[src/rtl/counter_pkg.sv]
// Shared definitions for the counter engine and the register bank that drives it:
// FSM states, CTRL/STATUS bit positions and register slot indices.
package counter_pkg;

   typedef enum logic [1:0] {
      IDLE  = 2'd0,
      RUN   = 2'd1,
      PAUSE = 2'd2,
      DONE  = 2'd3
   } state_e;

   localparam int CTRL_EN      = 0;
   localparam int CTRL_DIR     = 1;
   localparam int CTRL_ONESHOT = 2;
   localparam int CTRL_CLR     = 3;

   localparam int STAT_RUNNING = 0;
   localparam int STAT_DONE    = 1;
   localparam int STAT_WRAPPED = 2;

   localparam int IRQEN_BIT    = 0;

   localparam int REG_CTRL     = 0;
   localparam int REG_LOAD     = 1;
   localparam int REG_LIMIT    = 2;
   localparam int REG_PRESC    = 3;
   localparam int REG_IRQEN    = 4;
   localparam int REG_STATUS   = 5;

endpackage

[src/rtl/counter_prescaler.sv]
// Step prescaler: counts 0..presc while run=1 and flags the cycle on which a
// count step may happen; holds while run=0, clear forces it back to 0.
module counter_prescaler #(
   parameter int DATA_WIDTH = 32
) (
   input  logic                  clk,
   input  logic                  areset,
   input  logic                  run,
   input  logic                  clear,
   input  logic [DATA_WIDTH-1:0] presc,
   output logic                  tick
);

   logic [DATA_WIDTH-1:0] cnt_q;

   // presc is compared live, so lowering it below cnt_q lets cnt_q run through
   // the full modulus before the next match.
   assign tick = run && (cnt_q == presc);

   always_ff @(posedge clk or negedge areset) begin
      if (!areset) begin
         cnt_q <= '0;
      end else if (clear) begin
         cnt_q <= '0;
      end else if (run) begin
         cnt_q <= tick ? '0 : cnt_q + 1'b1;
      end
   end

endmodule

[src/rtl/axi_counter_core.sv]
// Programmable up/down counter engine behind the AXI register bank.
// Define COUNTER_IRQ_EN to build the terminal-count interrupt pulse on irq_o.
module axi_counter_core
   import counter_pkg::*;
#(
   parameter int DATA_WIDTH = 32
) (
   input  logic                  clk,
   input  logic                  areset,
   input  logic [DATA_WIDTH-1:0] ctrl_i,
   input  logic [DATA_WIDTH-1:0] load_i,
   input  logic [DATA_WIDTH-1:0] limit_i,
   input  logic [DATA_WIDTH-1:0] presc_i,
   input  logic [DATA_WIDTH-1:0] irqen_i,
   output logic [2:0]            status_o,
   output logic [DATA_WIDTH-1:0] count_o,
   output logic                  irq_o,
   output state_e                dbg_state
);

   state_e                state_q, state_d;
   logic [DATA_WIDTH-1:0] count_q, count_d;
   logic                  done_q, done_d;
   logic                  wrapped_q, wrapped_d;
   logic                  clr_prev_q;
   logic                  clr_edge;
   logic                  en;
   logic                  presc_run;
   logic                  presc_clear;
   logic                  tick;
   logic                  terminal;

   assign en       = ctrl_i[CTRL_EN];
   assign clr_edge = ctrl_i[CTRL_CLR] && !clr_prev_q;

   // Prescaler only advances in RUN with EN held; leaving RUN freezes it for resume.
   assign presc_run   = (state_q == RUN) && en && !clr_edge;
   assign presc_clear = clr_edge || (state_q == IDLE) || (state_q == DONE);

   counter_prescaler #(
      .DATA_WIDTH(DATA_WIDTH)
   ) u_prescaler (
      .clk   (clk),
      .areset(areset),
      .run   (presc_run),
      .clear (presc_clear),
      .presc (presc_i),
      .tick  (tick)
   );

   always_comb begin
      state_d   = state_q;
      count_d   = count_q;
      done_d    = done_q;
      wrapped_d = wrapped_q;
      terminal  = 1'b0;
      if (clr_edge) begin
         state_d   = IDLE;
         count_d   = load_i;
         done_d    = 1'b0;
         wrapped_d = 1'b0;
      end else begin
         case (state_q)
            IDLE: begin
               if (en) begin
                  state_d = RUN;
                  count_d = load_i;
               end
            end
            RUN: begin
               if (!en) begin
                  state_d = PAUSE;
               end else if (tick) begin
                  if (count_q != limit_i) begin
                     count_d = ctrl_i[CTRL_DIR] ? count_q - 1'b1 : count_q + 1'b1;
                  end else begin
                     terminal = 1'b1;
                     if (ctrl_i[CTRL_ONESHOT]) begin
                        state_d = DONE;
                        done_d  = 1'b1;
                     end else begin
                        count_d   = load_i;
                        wrapped_d = 1'b1;
                     end
                  end
               end
            end
            PAUSE: begin
               if (en) begin
                  state_d = RUN;
               end
            end
            DONE: begin
               if (!en) begin
                  state_d = IDLE;
                  done_d  = 1'b0;
               end
            end
            default: state_d = IDLE;
         endcase
      end
   end

   always_ff @(posedge clk or negedge areset) begin
      if (!areset) begin
         state_q    <= IDLE;
         count_q    <= '0;
         done_q     <= 1'b0;
         wrapped_q  <= 1'b0;
         clr_prev_q <= 1'b0;
      end else begin
         state_q    <= state_d;
         count_q    <= count_d;
         done_q     <= done_d;
         wrapped_q  <= wrapped_d;
         clr_prev_q <= ctrl_i[CTRL_CLR];
      end
   end

`ifdef COUNTER_IRQ_EN
   logic irq_q;

   always_ff @(posedge clk or negedge areset) begin
      if (!areset) begin
         irq_q <= 1'b0;
      end else begin
         irq_q <= terminal && irqen_i[IRQEN_BIT];
      end
   end

   assign irq_o = irq_q;

   logic unused_bits;
   assign unused_bits = ^{ctrl_i[DATA_WIDTH-1:4], irqen_i[DATA_WIDTH-1:1]};
`else
   assign irq_o = 1'b0;

   logic unused_bits;
   assign unused_bits = ^{ctrl_i[DATA_WIDTH-1:4], irqen_i, terminal};
`endif

   assign count_o   = count_q;
   assign status_o  = {wrapped_q, done_q, (state_q == RUN)};
   assign dbg_state = state_q;

endmodule

[config.mk]
export PLATFORM = ihp-sg13g2
export DESIGN_NAME = axi_counter_core
export DESIGN_NICKNAME = d
export VERILOG_FILES = /design/src/rtl/counter_pkg.sv /design/src/rtl/counter_prescaler.sv /design/src/rtl/axi_counter_core.sv
export SDC_FILE = /design/constraint.sdc
export NUM_CORES = 1
export LEC_CHECK = 0
export BUFFER_PORTS_ARGS = -buffer_cell sg13g2_buf_2
export CAP_MARGIN = 40
export CORE_MARGIN = 24
export CORE_UTILIZATION = 50
export CTS_BUF_LIST = sg13g2_buf_4
export CTS_CLUSTER_SIZE = 4
export DETAILED_ROUTE_END_ITERATION = 6
export PLACE_DENSITY = 0.8
export SKIP_LAST_GASP = 1
export SYNTH_ARGS = -nofsm -noshare
export SYNTH_HDL_FRONTEND = slang
export SYNTH_SLANG_ARGS = --single-unit
[constraint.sdc]
create_clock -name clk -period 1.55 [get_ports clk]
set_input_delay 0.155 -clock clk [delete_from_list [all_inputs] [get_ports clk]]
set_output_delay 0.155 -clock clk [all_outputs]
set_load 0.1 [all_outputs]
* Word level (Yosys, flattened, before mapping) *
Cells that the tools add are included.

word-level totals
  bits in registers = 69
  input bits = 162
  logic and storage cells = 79

cells by class
  add/subtract/negate cells = 3
  equal/unequal tests = 18
  multiplexer cells = 32
  reduce and logical (&&, ||, !) cells = 20

operators with widths
  operator               count
  $mux 32                10
  $add 32x1->32 const B  2
  $pmux 32 s2            1
  $eq 32x32->1           1
  $ne 32x32->1           1
  $sub 32x1->32 const B  1
  $reduce_and 5->1       3
  $mux 2                 7
  $mux 1                 12
  $ne 3x3->1 const B     3
  $ne 4x2->1 const B     2
  $reduce_bool 2->1      4
  $ne 3x1->1 const B     2
  $ne 3x2->1 const B     2
  $pmux 2 s3             1
  $reduce_and 6->1       1
  $reduce_bool 3->1      2
  $eq 2x2->1 const B     2
  $logic_and 1x1->1      4
  $ne 4x3->1 const B     1
  $ne 4x4->1 const B     1
  $eq 2x1->1 const B     1
  $logic_not 1->1        2
  $logic_not 2->1        1
  other kinds (5)        6

* Logic depth before layout (Yosys ltp) *
Gate-level depths: netlist of the first run.

  depth after elaboration = 9
  depth in mapped cells = 12
  mapped depth without buffers = 7

* Hierarchy *
Synthesis of the first run repeated with hierarchy kept, for this count alone.

unflattened totals
  cells, all modules = 770
  area, all modules = 10797.9 um^2

by module, submodules not included
  module             instances  cells an instance  area each (um^2)  sequential area each (um^2)
  axi_counter_core   1          528                6902.4            1812.6
  counter_prescaler  1          242                3895.5            1567.6

* Worst setup path before layout of the first run *
OpenSTA, ideal clock, no wires.

  path kind = flip-flop to flip-flop
  start = reg state_q[0], in the netlist dbg_state[0]
  end = reg count_q[17], in the netlist count_o[17]
  setup time = 127 ps
  data arrival time = 2001 ps
  slack = -578 ps
  stages on the path, launching flop included = 12
  clock period less this slack = 2128 ps
  path through = dfrbpq_1 nor2b_2 nand3_1 buf_2 nor3_1 nand3_1 a221oi_1 buf_4 buf_8 buf_8 o21ai_1 a22oi_1

between the ends
  longest elaborated chain between the ends = 6

ends and longest elaborated chain
  item                            RTL line                 text
  from (decl)                     axi_counter_core.sv:21   state_e state_q, state_d;
  from (signal assigned)          axi_counter_core.sv:112  state_q <= state_d;
  $eq 2x1->1 *                    -
  via status_o[0]                 axi_counter_core.sv:15   output logic [2:0] status_o,
  $logic_and 1x1->1 (2 in a row)  axi_counter_core.sv:37   assign presc_run = (state_q == RUN) && en && !clr_edge;
  $logic_and 1x1->1               counter_prescaler.sv:18  assign tick = run && (cnt_q == presc);
  $ne 3x1->1 (no line)            -
  $reduce_and 5->1 (no line)      -
  to (signal assigned)            axi_counter_core.sv:113  count_q <= count_d;
  to (decl)                       axi_counter_core.sv:22   logic [DATA_WIDTH-1:0] count_q, count_d;

Mark *: on every way through the listed nets, which the timed path passes. The rest lies on a longest branch.
A chain may end at the register's enable or synchronous reset.

* Worst setup path in the final report of the first run *
  start = reg u_prescaler.cnt_q[2]
  end = reg count_q[14], in the netlist count_o[14]

between the ends
  longest elaborated chain between the ends = 4

ends and longest elaborated chain
  item                        RTL line                 text
  from (decl)                 counter_prescaler.sv:14  logic [DATA_WIDTH-1:0] cnt_q;
  from (signal assigned)      counter_prescaler.sv:26  cnt_q <= tick ? '0 : cnt_q + 1'b1;
  $eq 32x32->1                counter_prescaler.sv:18
  $logic_and 1x1->1           counter_prescaler.sv:18
  $ne 3x1->1 (no line)        -
  $reduce_and 5->1 (no line)  -

Every way passes these cells.

==> flow_metrics.env, run 1 <==
export IMPL_gr_usage_all_layers_pct=10.2
export IMPL_end_kind="flop"
export IMPL_grt_start_max_net_pins=17
export IMPL_yosys_top_cells_area="dfrbpq_1 32%, xor2_1 6.4%, xnor2_1 5.6%, o21ai_1 4.5%, nor2_1 4.5%"
export IMPL_routed_wl_um=29200
export IMPL_syn_nets=915
export IMPL_die_h_um=193
export IMPL_switching_power_uw=2090
export IMPL_clk_pin_slew_worst_paths_ns=0.05
export IMPL_max_vdd_ir_drop_mv=20.8
export IMPL_n_tap_cell=0
export IMPL_ioPinCount=200
export IMPL_switching_share_pct=35.5
export IMPL_grt_pass1_wl_um=43400
export IMPL_intPower_uw=3780
export IMPL_tightest_slew_ns=0.263
export IMPL_startpoint_type="flop"
export IMPL_yosysWarningCount=1
export IMPL_crit_slowest_cell="dfrbpq_1"
export IMPL_worstSetupPathType="reg2reg"
export IMPL_violations="fanout limit, setup timing"
export IMPL_dp_hpwl_um=23700
export IMPL_fmax_ghz=0.598
export IMPL_slew_headroom_pct=89.5
export IMPL_initial_core_util_pct=52.0
export IMPL_drive_gt1_share_pct=25.5
export IMPL_dr_first_iter_drc_count=461
export IMPL_drt_pass1_iterations=5
export IMPL_fill_cells=1028
export IMPL_root_buffer="buf_4"
export IMPL_yosysTopAreaCell="dfrbpq_1"
export IMPL_design_area_um2=13700
export IMPL_fp_coreArea_um2=20300
export IMPL_slowest_delay_ns=0.22
export IMPL_clkPwrFrac_pct=15.4
export IMPL_p_leak_uw=0.496
export IMPL_gp_congestion=0.579
export IMPL_htree_num_levels=4
export IMPL_critical_path_arrival_ns=1.82
export IMPL_period_needed_ns=1.67
export IMPL_die_x_um=193
export IMPL_synth_top_area_share_pct=31.9
export IMPL_numPortBuffers=138
export IMPL_min_path_type="in2reg"
export IMPL_nNetsFinal=1250
export IMPL_p_seq_share_pct=47.0
export IMPL_pwr_share_comb_pct=37.6
export IMPL_rsz0062_at_grt="yes"
export IMPL_grt_pass1_vias=6413
export IMPL_die_area_um2=37400
export IMPL_synth_seq_cells=69
export IMPL_path_cells="xnor2_1, nand4_1, nor4_2, nand3_1, a221oi_1, buf_4, buf_8, o21ai_1, a22oi_1"
export IMPL_cts_sinks=69
export IMPL_drv_fanout=1
export IMPL_cp_required_ns=1.70
export IMPL_num_rows=37
export IMPL_antenna_found_initial=0
export IMPL_maxSlewViolCount=0
export IMPL_cp_max_fo=8
export IMPL_cts_buffer_depth=2
export IMPL_place_area_um2=12800
export IMPL_routedWlPerCell_um=26.5
export IMPL_power_density_nw_per_um2=427
export IMPL_fin_ws_ns=-0.123
export IMPL_clock_latency_ns=0.29
export IMPL_ys_flop_type="dfrbpq_1"
export IMPL_yosysSeqAreaShare_pct=31.9
export IMPL_fin_tns_setup_ns=-2.47
export IMPL_cts_buffers=17
export IMPL_vias_per_cell=6.13
export IMPL_finalPower_uw=5870
export IMPL_run_status="finished with violations"
export IMPL_ant_nets=0
export IMPL_syn_avg_cell_area_um2=14.1
export IMPL_diodes=0
export IMPL_yosysUniqueCellTypes=38
export IMPL_drc=0
export IMPL_syn_area_um2=10600
export IMPL_max_cap_viol_count=0
export IMPL_path_buf_inv=2
export IMPL_crit_family="simple AND/OR/NAND/NOR gates"
export IMPL_setup_viol=32
export IMPL_vias=6746
export IMPL_cts_hold_fix_buffers=0
export IMPL_finalCritPeriodShare_pct=108
export IMPL_cts_tree="done"
export IMPL_synth_cells=753
export IMPL_area_growth_pct=29.7
export IMPL_fin_skew_ns=0.0129
export IMPL_grt_overflow=0
export IMPL_hold_viol_final=0
## power by group through the flow
stage | sequential [uW] | clock [uW] | combinational, uW
4_1_cts | 2750 | 915 | 2140
3_3_place_gp | 2770 | 0 | 2040
5_1_grt | 2770 | 991 | 2340
6_report | 2760 | 904 | 2200
2_1_floorplan | 3360 | 0 | 945
3_5_place_dp | 2780 | 0 | 2070
## final cells by class
cell class	count	area, um^2	area share, %
Multi-Input combinational cell	574	6260	45.6
Sequential cell	69	3420	24.9
Inverter	39	216	1.57
Timing Repair Buffer	386	3500	25.5
Clock buffer	17	247	1.80
Clock inverter	15	81.6	0.595
Tie cell	1	7.26	0.0529
## cells in the final DEF, fill, tap and decap left out, types with 18 or more instances in the layout
cell | synthesis | final
nor3_1 | 26 | 22
buf_2 | 25 | 177
buf_4 | 17 | 28
dfrbpq_2 | 0 | 20
dfrbpq_1 | 69 | 49
a22oi_1 | 21 | 21
a21oi_1 | 39 | 34
nor2_1 | 65 | 63
xnor2_1 | 41 | 41
nand2_1 | 48 | 45
nand4_1 | 33 | 33
buf_1 | 16 | 180
inv_1 | 37 | 52
nor4_1 | 30 | 19
o21ai_1 | 53 | 53
buf_8 | 10 | 18
xor2_1 | 47 | 47
a21o_1 | 32 | 32
nand3_1 | 42 | 42
## cell usage after synthesis (all sizes together) (9+ instances only)
library cell	number
nor4	32
and2	14
nor3	27
or3	10
nor2	65
xnor2	41
and4	9
o21ai	53
inv	39
nand3	42
buf	70
a21o	32
xor2	47
nand2	48
dfrbpq	69
a21oi	39
nand4	33
nor2b	9
a22oi	21
or2	12
## metrics by stage
stage	std cells	hold WS (ns)	setup WS (ns)	utilization [%]
2_1_floorplan	753	0.187	-0.339	-
3_3_place_gp	1045	0.295	-0.176	62.7
3_5_place_dp	1047	0.306	-0.203	62.8
4_1_cts	1084	0.0159	-0.101	65.6
5_1_grt	1101	0.00306	-0.247	67.5
6_report	1101	0.0344	-0.123	67.5
## metal layers
| metal | GRT usage (%) | wire, um | vias to the layer above |
|---|---|---|---|
| Metal5 | 0 | 39 | - |
| Metal4 | 0.180 | 1860 | 5 |
| Metal3 | 15.2 | 12000 | 337 |
| Metal2 | 26.7 | 15300 | 3024 |
| Metal1 | - | - | 3380 |
## cells by family (layout without fill, tap and decap cells)
logic type | count (synthesis) | in the layout | share of synthesized area [%]
compound gates | 153 | 153 | 15.0
other cells | 1 | 1 | 0.0686
buf+inv | 109 | 457 | 10.7
simple gates | 327 | 327 | 29.2
flops | 69 | 69 | 31.9
mux | 6 | 6 | 1.03
xor+xnor | 88 | 88 | 12.1
## timing repair
| action | in CTS | in global routing |
|---|---|---|
| endpoints found under the setup margin | 53 | 56 |
| setup buffers | 5 | 17 |
| pin swaps | 27 | 30 |
| resized for setup | 29 | 55 |
## state kept, by name (all words and copies together) (netlist names)
name	cells
count_o	32
done_q	1
clr_prev_q	1
wrapped_q	1
dbg_state	2
u_prescaler.cnt_q	32
## worst paths after layout
check                                                  from                           endpoint  slack [ns]  cells after the start
max reg2reg                u_prescaler.cnt_q[2]$_DFFE_PN0P_            count_o[14]$_DFFE_PN0P_       -0.12                      9
max                        u_prescaler.cnt_q[2]$_DFFE_PN0P_            count_o[14]$_DFFE_PN0P_       -0.12                      9
min                                               ctrl_i[3]               clr_prev_q$_DFF_PN0_        0.03                      2
min reg2reg                           wrapped_q$_DFFE_PN0P_              wrapped_q$_DFFE_PN0P_        0.32                      2
min in group asynchronous                            areset            count_o[20]$_DFFE_PN0P_        0.13                      1
max in group asynchronous                            areset  u_prescaler.cnt_q[30]$_DFFE_PN0P_        0.96                      3
## worst reg2reg max path, stage delays in order (launching register included)
cell      delay (ns)
dfrbpq_1        0.22
xnor2_1         0.12
nand4_1         0.17
nor4_2          0.16
nand3_1         0.17
a221oi_1        0.22
buf_4           0.20
buf_8           0.11
o21ai_1         0.06
a22oi_1         0.11
(Power assumes the default switching activity.)
==> inputs of run 2 (changes only) <==
Settings changed: SKIP_LAST_GASP 1 to not set.
==> run 2 against run 1 <==
The run still ends with fanout limit, setup timing unresolved. First-iteration DRC count grew 14%. Setup slack lost 0.0023 ns. Worst hold slack is essentially flat. Critical path type unchanged. Cell count is the same. Maximum frequency shrank 0.14%. Sequential share of layout area is essentially flat. Largest cell class unchanged. Non-clock buffer count is the same. Utilization is essentially flat.
==> flow_metrics.env, run 2 (synthesized netlist as in run 1, its figures left out) <==
export IMPL_run_status="finished with violations"
export IMPL_violations="fanout limit, setup timing"
export IMPL_max_cap_viol_count=0
export IMPL_fin_ws_ns=-0.125
export IMPL_multiInputGateArea_um2=6270
export IMPL_initial_core_util_pct=52.0
export IMPL_vias_per_cell=6.11
export IMPL_switching_power_uw=2080
export IMPL_routedWlPerCell_um=26.5
export IMPL_cp_required_ns=1.70
export IMPL_p_leak_uw=0.496
export IMPL_p_seq_share_pct=47.0
export IMPL_fin_tns_setup_ns=-2.64
export IMPL_vias=6725
export IMPL_slew_headroom_pct=89.4
export IMPL_fp_coreArea_um2=20300
export IMPL_final_cell_mix="180 x buf_1, 177 x buf_2, 63 x nor2_1, 53 x o21ai_1, 52 x inv_1"
export IMPL_regArea_um2=3420
export IMPL_setup_viol=31
export IMPL_num_rows=37
export IMPL_cts_buffers=17
export IMPL_grt_pass1_vias=6413
export IMPL_period_needed_ns=1.68
export IMPL_clkPwrFrac_pct=15.4
export IMPL_area_growth_pct=29.7
export IMPL_final_common_cell="buf_1"
export IMPL_maxSlewViolCount=0
export IMPL_cp_max_fo=8
export IMPL_numPortBuffers=138
export IMPL_cts_buffer_depth=2
export IMPL_finalCritPeriodShare_pct=108
export IMPL_rsz0062_at_grt="yes"
export IMPL_hold_viol_final=0
export IMPL_intPower_uw=3780
export IMPL_diodes=0
export IMPL_cts_tree="done"
export IMPL_cts_sinks=69
export IMPL_grt_start_max_net_pins=17
export IMPL_ant_nets=0
export IMPL_die_x_um=193
export IMPL_whs_path_depth=2
export IMPL_cts_hold_fix_buffers=0
export IMPL_pwr_share_comb_pct=37.6
export IMPL_die_h_um=193
export IMPL_fill_cells=1028
export IMPL_antenna_found_initial=0
export IMPL_htree_num_levels=4
export IMPL_startpoint_type="flop"
export IMPL_grt_pass1_wl_um=43400
export IMPL_drc=0
export IMPL_root_buffer="buf_4"
export IMPL_fin_skew_ns=0.0139
export IMPL_tightest_slew_ns=0.267
export IMPL_ioPinCount=200
export IMPL_critical_path_arrival_ns=1.82
export IMPL_die_area_um2=37400
export IMPL_hold_ws_ns=0.0342
export IMPL_max_vdd_ir_drop_mv=20.9
export IMPL_switching_share_pct=35.5
export IMPL_n_tap_cell=0
export IMPL_fmax_ghz=0.597
export IMPL_reg2reg_depth=9
export IMPL_clk_pin_slew_worst_paths_ns=0.05
export IMPL_end_kind="flop"
export IMPL_grt_overflow=0
export IMPL_dp_hpwl_um=23700
export IMPL_finalCoreUtilization_pct=67.5
export IMPL_gp_congestion=0.579
export IMPL_drv_fanout=1
export IMPL_power_density_nw_per_um2=427
export IMPL_routed_wl_um=29200
export IMPL_worstSetupPathType="reg2reg"
export IMPL_dr_first_iter_drc_count=524
export IMPL_clock_latency_ns=0.29
export IMPL_drive_gt1_share_pct=25.6
export IMPL_drt_pass1_iterations=4
export IMPL_nNetsFinal=1250
export IMPL_min_path_type="in2reg"
export IMPL_gr_usage_all_layers_pct=10.2
[run 2: cell count changes in the layout (fill, tap and decap cells not counted)]
cell	before	now
a21oi_2	5	6
a21oi_1	34	33
[run 2: critical path: stages, from the launching register on]
cell      delay, ns
dfrbpq_1       0.23
xnor2_1        0.12
nand4_1        0.17
nor4_2         0.16
nand3_1        0.17
a221oi_1       0.22
buf_4          0.20
buf_8          0.10
o21ai_1        0.06
a22oi_1        0.11
[run 2: cell type report]
| class | instances | area share, % |
|---|---|---|
| multi-input cells | 574 | 45.6 |
| flip-flops and latches | 69 | 24.9 |
| clock buffers | 17 | 1.80 |
| repair buffers | 386 | 25.5 |
| inverters | 39 | 1.57 |
| clock inverters | 15 | 0.595 |
| tie cells | 1 | 0.0529 |
[run 2: final timing paths]
check / start / to / slack, ns
max reg2reg: u_prescaler.cnt_q[2]$_DFFE_PN0P_ / count_o[14]$_DFFE_PN0P_ / -0.13
max: u_prescaler.cnt_q[2]$_DFFE_PN0P_ / count_o[14]$_DFFE_PN0P_ / -0.13
max in group asynchronous: areset / u_prescaler.cnt_q[23]$_DFFE_PN0P_ / 0.97
min: ctrl_i[3] / clr_prev_q$_DFF_PN0_ / 0.03
min reg2reg: wrapped_q$_DFFE_PN0P_ / wrapped_q$_DFFE_PN0P_ / 0.32
min in group asynchronous: areset / count_o[20]$_DFFE_PN0P_ / 0.13
[run 2: repair_timing]
item	in CTS	in global routing
gates resized for setup	29	56
setup buffers	5	17
pin swaps	27	30
endpoints found under the setup margin	53	56
[run 2: power groups by stage]
stage               Sequential [uW]  Combinational, uW  Clock, uW
floorplan                      3360                945          0
global placement               2770               2040          0
detailed placement             2780               2070          0
CTS                            2750               2140        915
global route                   2770               2340        991
finish                         2760               2210        904
[run 2: per-layer routing]
layer	wire length, um	global-route usage, %	part of all wire (%)
Metal2	15300	26.7	52
Metal4	1800	0.180	6.2
Metal5	52	0	0.18
Metal3	12000	15.2	41
[run 2: metrics by stage]
step | setup WS (ns) | power, uW | cell area, um^2 | instances
after global placement | -0.176 | 4810 | 12800 | 1045
after CTS | -0.101 | 5800 | 13300 | 1084
after detailed placement | -0.203 | 4850 | 12800 | 1047
after global routing | -0.247 | 6100 | 13700 | 1101
after floorplan | -0.339 | 4310 | 10600 | 753
final | -0.125 | 5870 | 13700 | 1101
==> inputs of run 3 (changes only) <==
Settings changed: CORE_UTILIZATION 50 to 40, PLACE_DENSITY 0.8 to 0.66, SYNTH_HIERARCHICAL set to 1.
Clock period 1.55 ns to 1.42 ns, I/O delays scaled along.
==> run 3 against run 2 <==
The flow still finishes with violations (fanout limit, setup timing). Clock skew barely moved. Global-route usage fell by 1.2 points. Via count rose by 6.0%. Critical path depth rose by 4. Clock-buffer cell count did not move. Area after synthesis rose by 2.1%. Critical endpoint is now count_o[6]$_DFFE_PN0P_. Largest cell class unchanged.
==> flow_metrics.env, run 3 <==
export IMPL_vias=7128
export IMPL_clock_latency_ns=0.30
export IMPL_yosysWarningCount=4
export IMPL_cts_buffers=17
export IMPL_post_synth_top_count_cell="dfrbpq_1"
export IMPL_numPortBuffers=138
export IMPL_ant_nets=0
export IMPL_end_kind="flop"
export IMPL_ioPinCount=200
export IMPL_fmax_ghz=0.577
export IMPL_tightest_slew_ns=0.265
export IMPL_dp_hpwl_um=25900
export IMPL_synth_cells=770
export IMPL_antenna_found_initial=0
export IMPL_num_rows=42
export IMPL_place_area_um2=13900
export IMPL_worstSetupPathType="reg2reg"
export IMPL_gr_usage_all_layers_pct=8.99
export IMPL_yosysSeqAreaShare_pct=31.3
export IMPL_fp_coreArea_um2=26100
export IMPL_die_h_um=212
export IMPL_drv_fanout=1
export IMPL_synth_seq_cells=69
export IMPL_drt_pass1_iterations=5
export IMPL_ys_flop_type="dfrbpq_1"
export IMPL_yosys_top_cells_area="dfrbpq_1 31%, xor2_1 6.9%, xnor2_1 5.4%, o21ai_1 5.2%, nand3_1 4.5%"
export IMPL_routed_wl_um=31200
export IMPL_syn_nets=932
export IMPL_fin_skew_ns=0.0140
export IMPL_cp_required_ns=1.58
export IMPL_root_buffer="buf_4"
export IMPL_n_tap_cell=0
export IMPL_vias_per_cell=5.94
export IMPL_nNetsFinal=1350
export IMPL_fin_tns_setup_ns=-9.80
export IMPL_die_x_um=212
export IMPL_dr_first_iter_drc_count=489
export IMPL_finalCritPeriodShare_pct=122
export IMPL_grt_pass1_vias=6935
export IMPL_initial_core_util_pct=41.4
export IMPL_intPower_uw=4140
export IMPL_p_leak_uw=0.786
export IMPL_grt_start_max_net_pins=17
export IMPL_hold_viol_final=0
export IMPL_maxSlewViolCount=0
export IMPL_syn_avg_cell_area_um2=14.0
export IMPL_switching_power_uw=2210
export IMPL_design_area_um2=14900
export IMPL_cp_max_fo=8
export IMPL_drive_gt1_share_pct=24.1
export IMPL_area_growth_pct=37.8
export IMPL_diodes=0
export IMPL_slew_headroom_pct=89.5
export IMPL_cts_tree="done"
export IMPL_routedWlPerCell_um=26.0
export IMPL_drc=0
export IMPL_grt_pass1_wl_um=46500
export IMPL_yosysTopAreaCell="dfrbpq_1"
export IMPL_synth_top_area_share_pct=31.3
export IMPL_fin_ws_ns=-0.314
export IMPL_final_common_cell="buf_1"
export IMPL_final_cell_mix="243 x buf_1, 181 x buf_2, 63 x dfrbpq_1, 62 x o21ai_1, 54 x nand3_1"
export IMPL_syn_area_um2=10800
export IMPL_power_density_nw_per_um2=427
export IMPL_clk_pin_slew_worst_paths_ns=0.06
export IMPL_fill_cells=1487
export IMPL_rsz0062_at_grt="yes"
export IMPL_die_area_um2=45100
export IMPL_cts_buffer_depth=2
export IMPL_cts_sinks=69
export IMPL_whs_path_depth=3
export IMPL_reg2reg_depth=13
export IMPL_min_path_type="in2reg"
export IMPL_synthTopCellsByCount="69 x dfrbpq_1, 62 x o21ai_1, 54 x nand3_1"
export IMPL_gp_congestion=0.570
export IMPL_clkPwrFrac_pct=15.9
export IMPL_setup_viol=51
export IMPL_grt_overflow=0
export IMPL_htree_num_levels=4
export IMPL_violations="fanout limit, setup timing"
export IMPL_max_cap_viol_count=0
export IMPL_stdcell_count=1201
export IMPL_finalCoreUtilization_pct=57.1
export IMPL_run_status="finished with violations"
export IMPL_yosysUniqueCellTypes=37
export IMPL_switching_share_pct=34.8
export IMPL_placed_cells=1155
export IMPL_critical_path_arrival_ns=1.90
export IMPL_p_seq_share_pct=47.0
export IMPL_max_vdd_ir_drop_mv=25.4
export IMPL_pwr_share_comb_pct=37.0
export IMPL_startpoint_type="flop"
export IMPL_period_needed_ns=1.73
-- run 3: cell count changes in the layout (fill, tap and decap cells not counted), sizes merged, moves of 10 or more --
cell,delta
a21o,-12
buf,+80
nor2,-32
nand2b,+23
nand3,+12
nor3,+24
and2,+10
a21oi,-15
a22oi,+15
-- run 3: critical path: stages (launching register included) --
cell and delay, ns:
dfrbpq_2 0.20, nor2b_2 0.12, nand2_2 0.06, nor2_2 0.08
and4_1 0.15, nand4_1 0.13, nor4_2 0.16, nand2b_1 0.11
a21o_1 0.14, and2_2 0.14, buf_8 0.11, buf_8 0.09
o21ai_1 0.05, a22oi_1 0.08
-- run 3: final timing paths --
kind | startpoint | end | slack (ns)
max | dbg_state[0]$_DFFE_PN0P_ | count_o[6]$_DFFE_PN0P_ | -0.31
min | load_i[0] | count_o[0]$_DFFE_PN0P_ | 0.07
max reg2reg | dbg_state[0]$_DFFE_PN0P_ | count_o[6]$_DFFE_PN0P_ | -0.31
min reg2reg | wrapped_q$_DFFE_PN0P_ | wrapped_q$_DFFE_PN0P_ | 0.30
max in group asynchronous | areset | u_prescaler/cnt_q[1]$_DFFE_PN0P_ | 0.88
min in group asynchronous | areset | count_o[31]$_DFFE_PN0P_ | 0.09
-- run 3: layer usage --
metal	vias up	wire (um)	track usage [%]
Metal3	203	13600	13.9
Metal4	5	1080	0
Metal5	-	17	0
Metal1	3636	-	-
Metal2	3284	16600	23.0
-- run 3: cells by family (layout without fill, tap and decap cells) --
logic type,Yosys count,after routing,share of synthesized area (%)
flip-flops,69,69,31.3
buffers and inverters,103,534,9.46
AND/OR/NAND/NOR,354,354,32.1
XOR/XNOR,91,91,12.2
other,1,1,0.0672
multiplexers,7,7,1.19
AO/OA/AOI/OAI,145,145,13.6
-- run 3: stage by stage --
stage	hold WS, ns	setup WS (ns)	power (uW)
global placement	0.282	-0.308	5290
finish	0.0686	-0.314	6350
CTS	0.0546	-0.344	6320
detailed placement	0.281	-0.363	5310
floorplan	0.174	-0.954	4560
global route	0.0514	-0.477	6630
-- run 3: area by class of cell --
class | count | area (um^2) | area share, %
Multi-Input combinational cell | 597 | 6550 | 44.0
Timing Repair Buffer | 467 | 4420 | 29.7
Sequential cell | 69 | 3390 | 22.8
Clock buffer | 17 | 247 | 1.66
Inverter | 35 | 191 | 1.28
Clock inverter | 15 | 81.6 | 0.549
Tie cell | 1 | 7.26 | 0.0488
-- run 3: power groups by stage --
stage / sequential (uW) / clock, uW / combinational [uW]
after floorplan: 3560 / 0 / 994
after global placement: 3020 / 0 / 2280
after detailed placement: 3020 / 0 / 2290
after CTS: 2990 / 1020 / 2320
after global routing: 3000 / 1110 / 2510
final: 2990 / 1010 / 2350
-- run 3: timing repair --
item	CTS	global route
setup endpoints to repair	64	66
resized for setup	10	61
hold buffers	1	0
pin swaps	2	51
setup buffers	5	9
hold endpoints to repair	1	0
